==> config.mk <==
export PLATFORM = asap7
export DESIGN_NAME = cmplxdiv
export DESIGN_NICKNAME = d
export VERILOG_FILES = /design/src/rtl/cmplxdiv_pkg.sv /design/src/rtl/cmplxdiv_udiv.sv /design/src/rtl/cmplxdiv.sv
export SDC_FILE = /design/constraint.sdc
export NUM_CORES = 1
export LEC_CHECK = 0
export ABC_AREA = 1
export BUFFER_PORTS_ARGS = -buffer_cell BUFx2_ASAP7_75t_R
export CAP_MARGIN = 20
export CORE_ASPECT_RATIO = 2
export CORE_UTILIZATION = 45
export CORNER = BC
export CTS_CLUSTER_SIZE = 10
export DETAILED_ROUTE_END_ITERATION = 16
export PLACE_DENSITY = 0.63
export RECOVER_POWER = 50
export REMOVE_ABC_BUFFERS = 1
export SYNTH_ARGS = -nofsm -noshare
export SYNTH_HDL_FRONTEND = slang
export SYNTH_SLANG_ARGS = --single-unit
==> constraint.sdc <==
# times in ps, capacitances in fF
create_clock -name clk -period 500 [get_ports clk]
set_input_delay 50 -clock clk [delete_from_list [all_inputs] [get_ports clk]]
set_output_delay 50 -clock clk [all_outputs]
set_load 5 [all_outputs]
==> src/rtl/cmplxdiv_pkg.sv <==
// rtl/cmplxdiv_pkg.sv - shared widths, saturation limits and FSM encoding for cmplxdiv
package cmplxdiv_pkg;

    typedef enum logic [2:0] {
        ST_IDLE,
        ST_PREP,
        ST_DRE,
        ST_DIM,
        ST_DONE
    } state_t;

    function automatic int nw_f(input int dbw);
        return 3 * dbw + 1;
    endfunction

    function automatic int denw_f(input int dbw);
        return 2 * dbw;
    endfunction

    function automatic int sat_pos_f(input int dbw);
        return (2 ** (dbw - 1)) - 1;
    endfunction

    function automatic int sat_neg_mag_f(input int dbw);
        return 2 ** (dbw - 1);
    endfunction

endpackage

==> src/rtl/cmplxdiv_udiv.sv <==
// rtl/cmplxdiv_udiv.sv - iterative restoring unsigned divider, one quotient bit per cycle
module cmplxdiv_udiv #(
    parameter int NW   = 10,
    parameter int DENW = 6
) (
    input  logic            clk,
    input  logic            rst_n,
    input  logic            start,
    input  logic [NW-1:0]   dividend,
    input  logic [DENW-1:0] divisor,
    output logic            busy,
    output logic            done,
    output logic [NW-1:0]   quotient
);
    localparam int CW = $clog2(NW);

    logic [DENW-1:0] rem;
    logic [DENW-1:0] d;
    logic [NW-1:0]   q;
    logic [CW-1:0]   cnt;

    logic [NW-1:0]   q_src;
    logic [DENW-1:0] rem_src;
    logic [DENW-1:0] d_src;
    logic [DENW:0]   shifted;
    logic            fits;
    logic [DENW-1:0] rem_next;
    logic [NW-1:0]   q_next;

    // The start cycle already performs the first step, so NW steps span NW edges.
    assign q_src    = start ? dividend : q;
    assign rem_src  = start ? '0 : rem;
    assign d_src    = start ? divisor : d;
    assign shifted  = {rem_src, q_src[NW-1]};
    assign fits     = shifted >= {1'b0, d_src};
    assign rem_next = fits ? DENW'(shifted - {1'b0, d_src}) : shifted[DENW-1:0];
    assign q_next   = {q_src[NW-2:0], fits};
    assign quotient = q;

    always_ff @(posedge clk or negedge rst_n) begin
        if (!rst_n) begin
            rem  <= '0;
            d    <= '0;
            q    <= '0;
            cnt  <= '0;
            busy <= 1'b0;
            done <= 1'b0;
        end else if (start) begin
            rem  <= rem_next;
            q    <= q_next;
            d    <= divisor;
            cnt  <= CW'(NW - 2);
            busy <= 1'b1;
            done <= 1'b0;
        end else if (busy) begin
            rem <= rem_next;
            q   <= q_next;
            if (cnt == '0) begin
                busy <= 1'b0;
                done <= 1'b1;
            end else begin
                cnt <= cnt - 1'b1;
            end
        end else begin
            done <= 1'b0;
        end
    end

endmodule

==> src/rtl/cmplxdiv.sv <==
// rtl/cmplxdiv.sv - sequential complex divider: (a+bj)/(c+dj) with truncation and saturation
module cmplxdiv
    import cmplxdiv_pkg::*;
#(
    parameter int DBW = 3
) (
    input  logic               clk,
    input  logic               rst_n,
    input  logic               in_valid,
    output logic               in_ready,
    input  logic [4*DBW-1:0]   dvd,
    input  logic [2*DBW-1:0]   dvs,
    output logic               out_valid,
    input  logic               out_ready,
    output logic [2*DBW-1:0]   quot,
    output logic               sat,
    output logic               dz
);
    localparam int NW   = nw_f(DBW);
    localparam int DENW = denw_f(DBW);
    localparam int CW   = $clog2(NW + 1);
    localparam logic [NW-1:0] POS_LIM = NW'(sat_pos_f(DBW));
    localparam logic [NW-1:0] NEG_LIM = NW'(sat_neg_mag_f(DBW));

    state_t          state;
    logic [4*DBW-1:0] dvd_r;
    logic [2*DBW-1:0] dvs_r;
    logic [NW-1:0]   mag_re;
    logic [NW-1:0]   mag_im;
    logic            neg_re;
    logic            neg_im;
    logic [DENW-1:0] den_r;
    logic [CW-1:0]   cnt;
    logic [DBW-1:0]  q_re;
    logic            sat_re;

    logic signed [NW-1:0] a_x, b_x, c_x, d_x, nre_c, nim_c;
    logic [NW-1:0]   mag_re_c, mag_im_c;
    logic [DENW-1:0] den_c;
    logic            div_start, div_busy, div_done;
    logic [NW-1:0]   div_dividend, div_q;
    logic [DBW:0]    re_res, im_res;
    logic            dz_c;

    // Returns {sat, value}; a zero magnitude is 0 whatever its sign.
    function automatic logic [DBW:0] sat_fn(input logic [NW-1:0] mag, input logic neg);
        logic [NW-1:0] neg_mag;
        logic [NW-1:0] lim_neg;
        neg_mag = -mag;
        lim_neg = -NEG_LIM;
        if (mag == '0)
            return '0;
        else if (!neg)
            return (mag > POS_LIM) ? {1'b1, POS_LIM[DBW-1:0]} : {1'b0, mag[DBW-1:0]};
        else
            return (mag > NEG_LIM) ? {1'b1, lim_neg[DBW-1:0]} : {1'b0, neg_mag[DBW-1:0]};
    endfunction

    assign a_x   = NW'($signed(dvd_r[4*DBW-1:2*DBW]));
    assign b_x   = NW'($signed(dvd_r[2*DBW-1:0]));
    assign c_x   = NW'($signed(dvs_r[DBW-1:0]));
    assign d_x   = NW'($signed(dvs_r[2*DBW-1:DBW]));
    assign nre_c = a_x * c_x + b_x * d_x;
    assign nim_c = b_x * c_x - a_x * d_x;
    assign den_c = DENW'(c_x * c_x + d_x * d_x);
    assign mag_re_c = nre_c[NW-1] ? $unsigned(-nre_c) : $unsigned(nre_c);
    assign mag_im_c = nim_c[NW-1] ? $unsigned(-nim_c) : $unsigned(nim_c);

    assign div_start = !div_busy &&
                       (((state == ST_DRE) && (cnt == CW'(NW - 1))) ||
                        ((state == ST_DIM) && (cnt == CW'(NW))));
    assign div_dividend = (state == ST_DIM) ? mag_im : mag_re;
    assign re_res = sat_fn(div_q, neg_re);
    assign im_res = sat_fn(div_q, neg_im);
    assign dz_c   = (den_r == '0);

    cmplxdiv_udiv #(
        .NW   (NW),
        .DENW (DENW)
    ) u_udiv (
        .clk      (clk),
        .rst_n    (rst_n),
        .start    (div_start),
        .dividend (div_dividend),
        .divisor  (den_r),
        .busy     (div_busy),
        .done     (div_done),
        .quotient (div_q)
    );

    always_ff @(posedge clk or negedge rst_n) begin
        if (!rst_n) begin
            state     <= ST_IDLE;
            dvd_r     <= '0;
            dvs_r     <= '0;
            mag_re    <= '0;
            mag_im    <= '0;
            neg_re    <= 1'b0;
            neg_im    <= 1'b0;
            den_r     <= '0;
            cnt       <= '0;
            q_re      <= '0;
            sat_re    <= 1'b0;
            in_ready  <= 1'b1;
            out_valid <= 1'b0;
            quot      <= '0;
            sat       <= 1'b0;
            dz        <= 1'b0;
        end else begin
            case (state)
                ST_IDLE: begin
                    if (in_valid) begin
                        dvd_r    <= dvd;
                        dvs_r    <= dvs;
                        in_ready <= 1'b0;
                        state    <= ST_PREP;
                    end
                end
                ST_PREP: begin
                    mag_re <= mag_re_c;
                    mag_im <= mag_im_c;
                    neg_re <= nre_c[NW-1];
                    neg_im <= nim_c[NW-1];
                    den_r  <= den_c;
                    cnt    <= CW'(NW - 1);
                    state  <= ST_DRE;
                end
                ST_DRE: begin
                    if (cnt == '0) begin
                        cnt   <= CW'(NW);
                        state <= ST_DIM;
                    end else begin
                        cnt <= cnt - 1'b1;
                    end
                end
                // DIM holds one extra cycle so the last imaginary bit lands before capture.
                ST_DIM: begin
                    if (cnt == CW'(NW)) begin
                        q_re   <= re_res[DBW-1:0];
                        sat_re <= re_res[DBW];
                    end
                    if (cnt == '0) begin
                        if (div_done) begin
                            quot      <= dz_c ? '0 : {im_res[DBW-1:0], q_re};
                            sat       <= !dz_c && (sat_re || im_res[DBW]);
                            dz        <= dz_c;
                            out_valid <= 1'b1;
                            state     <= ST_DONE;
                        end
                    end else begin
                        cnt <= cnt - 1'b1;
                    end
                end
                ST_DONE: begin
                    if (out_ready) begin
                        out_valid <= 1'b0;
                        in_ready  <= 1'b1;
                        state     <= ST_IDLE;
                    end
                end
                default: state <= ST_IDLE;
            endcase
        end
    end

endmodule

==> results of run 1 <==
stage by stage:
step,utilization (%),setup slack [ps],instances
after detailed placement,50.2,6.97,1223
after global placement,50.2,11.0,1223
final,51.4,19.3,1244
after CTS,51.2,4.99,1239
after floorplan,-,-33.5,993
after global routing,51.4,0.879,1244
what timing repair did:
item / CTS / global route
setup endpoints to repair: 0 / 9
resized for setup: 0 / 2
setup buffers: 0 / 5
state kept, by name (all words and copies together), names as in the netlist, 6 cells and up:
| register | flops |
|---|---|
| mag_re | 9 |
| dvs_r | 6 |
| quot | 6 |
| u_udiv.d | 6 |
| mag_im | 8 |
| den_r | 6 |
| u_udiv.rem | 6 |
| dvd_r | 12 |
| u_udiv.quotient | 10 |
kinds of logic after synthesis:
kind of cell	after synthesis
flops	92
simple gates	312
fa+ha+maj	53
buf+inv	216
other cells	1
compound gates	196
xor+xnor	67
worst max-delay path, cell delays in order (launching register included):
cell	delay [ps]
DFFASRHQNx1	59
BUFx6f	25
NOR2x1	15
XOR2x2	28
XOR2x2	26
FAx1	28
INVx1	14
FAx1	48
XOR2x2	34
AO21x1	13
NAND2x1	10
INVx1	12
AND2x2	16
INVx1	8
OR2x2	17
OA21x2	19
NAND2x1	17
INVx1	19
NAND2x1	15
XOR2x2	25
AO21x1	12
cell usage in the layout (no fill, tap or decap), drive strengths merged, types with 27 or more instances in the layout:
cell type and n:
OA21 27, NAND2 86, FA 49, DFFASRHQN 92
AND3 35, AOI21 27, INV 183, AND2 37
AO21 75, XOR2 51, BUF 83, TIEHI 92
OAI21 28, NOR2 135
worst paths after layout:
path	from	slack (ps)	cells past startpoint	end
max in group asynchronous	rst_n	336	2	den_r[3]
hold / removal	dvd[4]	20	2	dvd_r[4]
hold reg to reg	u_udiv.cnt[3]	38	1	u_udiv.cnt[3]
setup reg to reg	dvs_r[4]	19	20	mag_re[2]
setup / recovery	dvs_r[4]	19	20	mag_re[2]
min in group asynchronous	rst_n	26	1	state[0]
metal layers:
layer  vias up  track usage, %
M4          28            1.58
M1        2989               -
M6           0               0
M5           0            2.23
M2        4324            13.8
M7           -               0
M3         188            24.7
layout make-up:
cell class,instances,share of cell area [%]
Multi-Input combinational cell,628,54.0
Clock buffer,14,1.93
Sequential cell,92,26.7
Timing Repair Buffer,69,4.40
Tie cell,92,3.08
Inverter,181,6.12
Tap cell,166,3.71
Clock inverter,2,0.112
Yosys cell counts, types with 3 or more instances:
library cell    n
AO21x1         75
AND2x2         37
OR4x1           4
FAx1           49
AOI21x1        27
NAND2x1        84
AO221x1         7
MAJx2           4
OA211x2         5
BUFx2          27
NOR2x1        132
OAI22x1         8
AOI22x1         7
XNOR2x2        16
INVx1         178
XOR2x2         51
OA21x2         27
NOR2x2          3
DFFASRHQNx1    92
OAI21x1        28
NAND3x1         4
AO32x1          3
AND3x1         35
BUFx3           6
OR2x2           4
AO22x1          9
==> results.cfg, run 1 <==
[worst_setup_path]
path_max_fanout = 10
endpoint_kind = register
cp.arrival_ps = 510
criticalPathCategory = reg2reg
start_kind = register
worst_ep_required_time_ps = 529

[synthesis]
async_reset_ff_share_pct = 100
synth_top_area_share_pct = 30.0
synth-seq-area-share_pct = 30.0
synthTopCellsByArea = DFFASRHQNx1 (30%), NOR2x1 (9.9%), FAx1 (8.6%)
synthSimpleGateAreaFrac_pct = 24.2
postSynthCellCount = 937
yosysUniqueCellTypes = 38
synth_comb_area_leader = simple AND/OR/NAND/NOR gates
synthXorXnorAreaFrac_pct = 9.24
ys_seq_elements = 92
ys_warn_count = 1
synth-compound-area-share_pct = 18.1
yosys.area.top_type = DFFASRHQNx1
synth_ff_type = DFFASRHQNx1
synth_area_um2 = 116
synth.avg_cell_area_um2 = 0.124
synthAdderAreaFrac_pct = 9.05

[die]
core_area_um2 = 254
fp-row-count = 83
io_pins = 32
floorplan.die.height_um = 24.7
dieWidth_um = 13.4
initial_utilization_pct = 45.8
die_area_um2 = 331

[global_route]
grt_remaining_overflow = 0
grt_pass1_wl_um = 3700
grt_pass1_vias = 7621
grt_max_degree = 55
globalRouteTotalUtil_pct = 8.97

[clock_tree]
clkSinkCount = 92
cts-buffers-inserted = 9
cts_root_buf = BUFx8
cts_hold_buf = 0
cts_buffer_depth = 2
insertion_delay_ps = 44
path_clk_slew_ps = 14
cts_tree = done
cts_max_level = 3

[timing]
fin_crit_ps = 481
holdWs_ps = 19.8
worst_pin_slew_ps = 205
rsz0062_at_grt = no
finalClockSkew_ps = 3.12
setup-tns-final_ps = 0
setup_viol = 0
timing.fmax_mhz = 2080
slew_violations = 0
relSlewSlack_pct = 35.9
period_share_pct = 96.1
finalHoldViolCount = 0

[route]
wl_m4_um = 75
viasPerCell = 6.05
m2Wirelength_um = 648
drcViolationCount = 0
vias = 7529
detail-route-antenna-nets = 0
routed_wl_um = 2300
top_layer = M5
dr_wl_m3_um = 1530
avgRoutedWirePerCell_um = 1.84
dr.pass1.iters = 4
drt_iter0_drc = 117

[place]
hpwl_um = 1970
io_buffers = 31
place.gp.congestion = 0.547
placed_area_um2 = 128

[layout]
stdcell_area_um2 = 131
final_nets = 1144
fillers = 1489
multi_input_area_um2 = 70.5
drive_above_1_share_pct = 22.4
area_growth_syn_to_layout_pct = 12.3
n_antenna_cell = 0
seq_area_um2 = 34.9

[status]
status = finished, final reports clean

[hold_path]
min_path_type = in2reg

[job]
maxCapViolCount = 0
Power of run 1 is not shown: default switching activity piles up to over one toggle a cycle in this logic, so the estimate is an artifact.
==> inputs of run 2 (changes only) <==
--- a/config.mk
+++ b/config.mk
@@ -18,4 +18,6 @@
 export REMOVE_ABC_BUFFERS = 1
 export SYNTH_ARGS = -nofsm -noshare
 export SYNTH_HDL_FRONTEND = slang
+export SYNTH_HIERARCHICAL = 1
+export SYNTH_MINIMUM_KEEP_SIZE = 0
 export SYNTH_SLANG_ARGS = --single-unit
==> run 2 against run 1 <==
  * First-iteration DRC count is 31% higher
  * Clock skew is 0.10 ps higher
  * Critical path type unchanged
  * Critical path depth stayed put
  * Sequential cell count did not move
  * Core utilization fell by 0.54 points
  * Critical endpoint is now mag_im[7]
  * Setup slack worse by 2.0 ps
  * Area after synthesis rose by 3.1%
==> results.cfg, run 2 <==
[status]
status = finished, final reports clean

[die]
dieWidth_um = 13.5
core_area_um2 = 264
floorplan.die.height_um = 25.1
die_area_um2 = 340
io_pins = 32
fp-row-count = 85
initial_utilization_pct = 45.4

[synthesis]
netlist_top_cells_count = INVx1 (175), NOR2x1 (136), DFFASRHQNx1 (92), NAND2x1 (92), AO21x1 (61)
synthTopCellsByArea = DFFASRHQNx1 (29%), NOR2x1 (9.9%), FAx1 (8.8%)
synth_area_um2 = 120
synth_top_area_share_pct = 29.1
yosysUniqueCellTypes = 42
postSynthCellCount = 953
async_reset_ff_share_pct = 100
ys_warn_count = 33
synth-seq-area-share_pct = 29.1
ys_seq_elements = 92
synth.avg_cell_area_um2 = 0.126
yosys.area.top_type = DFFASRHQNx1
yosysMostFrequentCell = INVx1
synth_ff_type = DFFASRHQNx1

[layout]
area_growth_syn_to_layout_pct = 11.9
final_cell_mix = INVx1 (174), NOR2x1 (135), NAND2x1 (92), DFFASRHQNx1 (92), TIEHIx1 (92)
final_common_cell = INVx1
final_nets = 1167
drive_above_1_share_pct = 23.0
instances_no_fill = 1268
finalCoreUtilization_pct = 50.9
n_antenna_cell = 0
seq_area_um2 = 34.9
stdcell_area_um2 = 134
multi_input_area_um2 = 73.3
fillers = 1427
top_register = dvd_r
largest_reg_flops = 12

[timing]
worst_pin_slew_ps = 179
fin_crit_ps = 483
finalHoldViolCount = 0
timing.fmax_mhz = 2070
relSlewSlack_pct = 44.2
period_share_pct = 96.5
setup_viol = 0
slew_violations = 0
finalClockSkew_ps = 3.23

[worst_setup_path]
criticalPathCategory = reg2reg
worstPathCellList = INVx1 -> NAND2x1 -> FAx1 -> INVx1 -> FAx1 -> INVx1 -> FAx1 -> INVx1 -> FAx1 -> FAx1 -> INVx1 -> FAx1 -> INVx1 -> FAx1 -> INVx1 -> FAx1 -> AND2x2 -> NOR2x1 -> XNOR2x1 -> AOI21x1
endpoint_kind = register
critPathMostFrequentCell = FAx1
cp.arrival_ps = 511
start_kind = register
cp_slowest_cell = FAx1
max_stage_delay_ps = 47
worst_ep_required_time_ps = 528
path_max_fanout = 3

[global_route]
grt_pass1_wl_um = 3590
grt_remaining_overflow = 0
globalRouteTotalUtil_pct = 8.37
grt_max_degree = 45
grt_pass1_vias = 7516

[route]
drcViolationCount = 0
detail-route-antenna-nets = 0
viasPerCell = 5.96
drt_iter0_drc = 153
avgRoutedWirePerCell_um = 1.71
routed_wl_um = 2170
dr.pass1.iters = 4
vias = 7554

[place]
io_buffers = 31
dp_cells = 1241
hpwl_um = 1840
placed_area_um2 = 131
place.gp.congestion = 0.538

[job]
maxCapViolCount = 0

[clock_tree]
cts_buffer_depth = 2
clkSinkCount = 92
cts-buffers-inserted = 9
path_clk_slew_ps = 15
cts_tree = done
cts_max_level = 3
cts_root_buf = BUFx8
insertion_delay_ps = 44

[hold_path]
min_path_type = in2reg
[run 2: cell types whose count changed in the layout (fill, tap and decap cells not counted), sizes merged, moves of 9 or more]
cell,delta
AND2,-13
AND3,-19
AO21,-11
NAND2,+15
OAI21,+9
[run 2: final timing paths]
| check | cells past startpoint | to | slack, ps | from |
|---|---|---|---|---|
| max | 20 | mag_im[7] | 17 | dvs_r[3] |
| min | 2 | dvs_r[4] | 19 | dvs[4] |
| max reg2reg | 20 | mag_im[7] | 17 | dvs_r[3] |
| min reg2reg | 1 | den_r[0] | 38 | den_r[0] |
| max in group asynchronous | 2 | in_ready | 360 | rst_n |
| min in group asynchronous | 1 | u_udiv/rem[1] | 25 | rst_n |
[run 2: per-layer routing]
layer | routed length, um | global-route usage [%] | vias to the layer above
M6 | 0 | 0 | 0
M3 | 1430 | 22.1 | 160
M4 | 74 | 1.83 | 26
M5 | 37 | 1.88 | 0
M2 | 628 | 13.6 | 4347
M7 | 0 | 0 | -
M1 | - | - | 3021
[run 2: final cells by class]
type	instances	area share, %
Multi-Input combinational cell	639	54.6
Sequential cell	92	26.0
Inverter	180	5.93
Timing Repair Buffer	78	4.94
Tap cell	170	3.69
Tie cell	93	3.03
Clock buffer	10	1.23
Clock inverter	6	0.576
[run 2: metrics by stage]
step | TNS [ps] | hold WS [ps] | worst slack, ps
after floorplan | -289 | 24.2 | -55.0
after global placement | 0 | 38.0 | 0.559
after detailed placement | -10.7 | 38.3 | -4.90
after CTS | -1.98 | 16.0 | -1.98
after global routing | -1.94 | 15.7 | -1.04
final | 0 | 19.1 | 17.3
[run 2: worst max-delay path, delay by kind of cell (launching register included)]
family          cells  cell delay, ps
fa+ha+maj           8             244
buf+inv             7             100
simple gates        3              50
flops               1              46
xor+xnor            1              17
compound gates      1               9
[run 2: kinds of logic after synthesis]
kind of cell / share of synthesized area [%]
buf+inv: 9.74
compound gates: 18.4
flops: 29.1
simple gates: 24.1
xor+xnor: 9.43
fa+ha+maj: 9.18
other cells: 0.109
[run 2: repair_timing]
item | 4_1_cts | 5_1_grt
hold buffers | 0 | 0
pin swaps | 3 | 13
setup buffers | 5 | 6
endpoints found under the setup margin | 3 | 11
gates resized for setup | 0 | 5
endpoints found under the hold margin | 0 | 0
gates cloned | 0 | 0
Power of run 2 is left out for the same reason.
==> inputs of run 3 (changes only) <==
--- a/config.mk
+++ b/config.mk
@@ -11,11 +11,14 @@
 export CORE_ASPECT_RATIO = 2
 export CORE_UTILIZATION = 45
 export CORNER = BC
+export CTS_BUF_LIST = BUFx4_ASAP7_75t_R BUFx8_ASAP7_75t_R
 export CTS_CLUSTER_SIZE = 10
 export DETAILED_ROUTE_END_ITERATION = 16
+export GPL_ROUTABILITY_DRIVEN = 0
 export PLACE_DENSITY = 0.63
 export RECOVER_POWER = 50
 export REMOVE_ABC_BUFFERS = 1
+export SLEW_MARGIN = 20
 export SYNTH_ARGS = -nofsm -noshare
 export SYNTH_HDL_FRONTEND = slang
 export SYNTH_HIERARCHICAL = 1
==> run 3 against run 2 <==
  * Clock-buffer cell count unchanged
  * Final area about the same
  * Critical path type unchanged
  * Global-route usage barely moved
==> results.cfg, run 3 (synthesis results as in run 2) <==
[clock_tree]
cts-buffers-inserted = 9
cts_buffer_depth = 2
insertion_delay_ps = 44
clkSinkCount = 92
cts_root_buf = BUFx8
cts_hold_buf = 0
path_clk_slew_ps = 14
cts_tree = done
cts_max_level = 3

[route]
avgRoutedWirePerCell_um = 1.71
drcViolationCount = 0
dr.pass1.iters = 4
viasPerCell = 5.95
detail-route-antenna-nets = 0
drt_iter0_drc = 152
wl_m4_um = 76
m2Wirelength_um = 624
vias = 7547
dr_wl_m3_um = 1430
routed_wl_um = 2170

[hold_path]
min_from = dvd[11]
min_path_type = in2reg

[die]
fp-row-count = 85
initial_utilization_pct = 45.4
io_pins = 32
dieWidth_um = 13.5
core_area_um2 = 264
floorplan.die.height_um = 25.1
die_area_um2 = 340

[worst_setup_path]
crit_family = adder cells
critPathMostFrequentCell = FAx1
path_max_fanout = 3
endpoint_kind = register
start_kind = register
max_stage_delay_ps = 47
critPathBufInv = 7
criticalPathCategory = reg2reg
rr_endpoint = mag_im[7]
worstPathCellList = INVx1 -> NAND2x1 -> FAx1 -> INVx1 -> FAx1 -> INVx1 -> FAx1 -> INVx1 -> FAx1 -> FAx1 -> INVx1 -> FAx1 -> INVx1 -> FAx1 -> INVx1 -> FAx1 -> AND2x2 -> NOR2x1 -> XNOR2x1 -> AOI21x1
rr_startpoint = dvs_r[3]
reg2reg_depth = 20
crit_end = mag_im[7]
crit_cells = 20
cp.arrival_ps = 509
worst_ep_required_time_ps = 528
crit_start = dvs_r[3]
cp_slowest_cell = FAx1
regToRegSetupSlack_ps = 19

[timing]
slew_violations = 0
holdWs_ps = 19.0
worst_pin_slew_ps = 179
finalClockSkew_ps = 3.22
timing.fmax_mhz = 2080
finalHoldViolCount = 0
relSlewSlack_pct = 44.2
period_share_pct = 96.2
fin_crit_ps = 481
setup_viol = 0

[layout]
drive_above_1_share_pct = 23.0
multi_input_area_um2 = 73.3
stdcell_area_um2 = 134
area_growth_syn_to_layout_pct = 11.9
n_antenna_cell = 0
top_register = dvd_r
fillers = 1427
final_cell_mix = INVx1 (174), NOR2x1 (135), NAND2x1 (92), DFFASRHQNx1 (92), TIEHIx1 (92)
largest_reg_flops = 12
seq_area_um2 = 34.9
final_common_cell = INVx1
final_nets = 1167
finalCoreUtilization_pct = 50.9

[job]
maxCapViolCount = 0

[global_route]
grt_remaining_overflow = 0
grt_pass1_wl_um = 3590
globalRouteTotalUtil_pct = 8.36
grt_pass1_vias = 7503
grt_max_degree = 45

[place]
placed_area_um2 = 131
io_buffers = 31
hpwl_um = 1840

[status]
status = finished, final reports clean
run 3: per-layer routing:
metal	share of wire (%)	track usage (%)
M7	0	0
M6	0	0
M5	1.7	1.92
M4	3.5	1.83
M3	66	22.1
M2	29	13.6
run 3: worst min-delay path by stage:
stage                      endpoint  slack [ps]  cells after the start
after floorplan            in_ready          24                      0
after global placement     den_r[0]          38                      1
after detailed placement   den_r[0]          38                      1
after CTS                 dvd_r[11]          16                      2
after global routing       dvd_r[1]          16                      2
final                     dvd_r[11]          19                      2
run 3: cell type report:
class / count / area share, %
Tap cell: 170 / 3.69
Clock buffer: 10 / 1.25
Tie cell: 93 / 3.03
Multi-Input combinational cell: 639 / 54.6
Timing Repair Buffer: 78 / 4.94
Clock inverter: 6 / 0.575
Sequential cell: 92 / 26.0
Inverter: 180 / 5.93
run 3: what timing repair did:
| item | 4_1_cts | 5_1_grt |
|---|---|---|
| gates resized for setup | 0 | 5 |
| gates cloned | 0 | 0 |
| setup buffers | 5 | 6 |
| endpoints found under the setup margin | 3 | 11 |
| pin swaps | 3 | 13 |
run 3: stage by stage:
stage,setup TNS (ps),std cells,setup WS (ps)
floorplan,-289,1004,-55.0
global placement,0,1241,0.559
detailed placement,-10.7,1241,-4.90
CTS,-1.99,1262,-1.99
global route,-1.94,1268,-1.04
finish,0,1268,19.0
Power of run 3 is left out for the same reason.
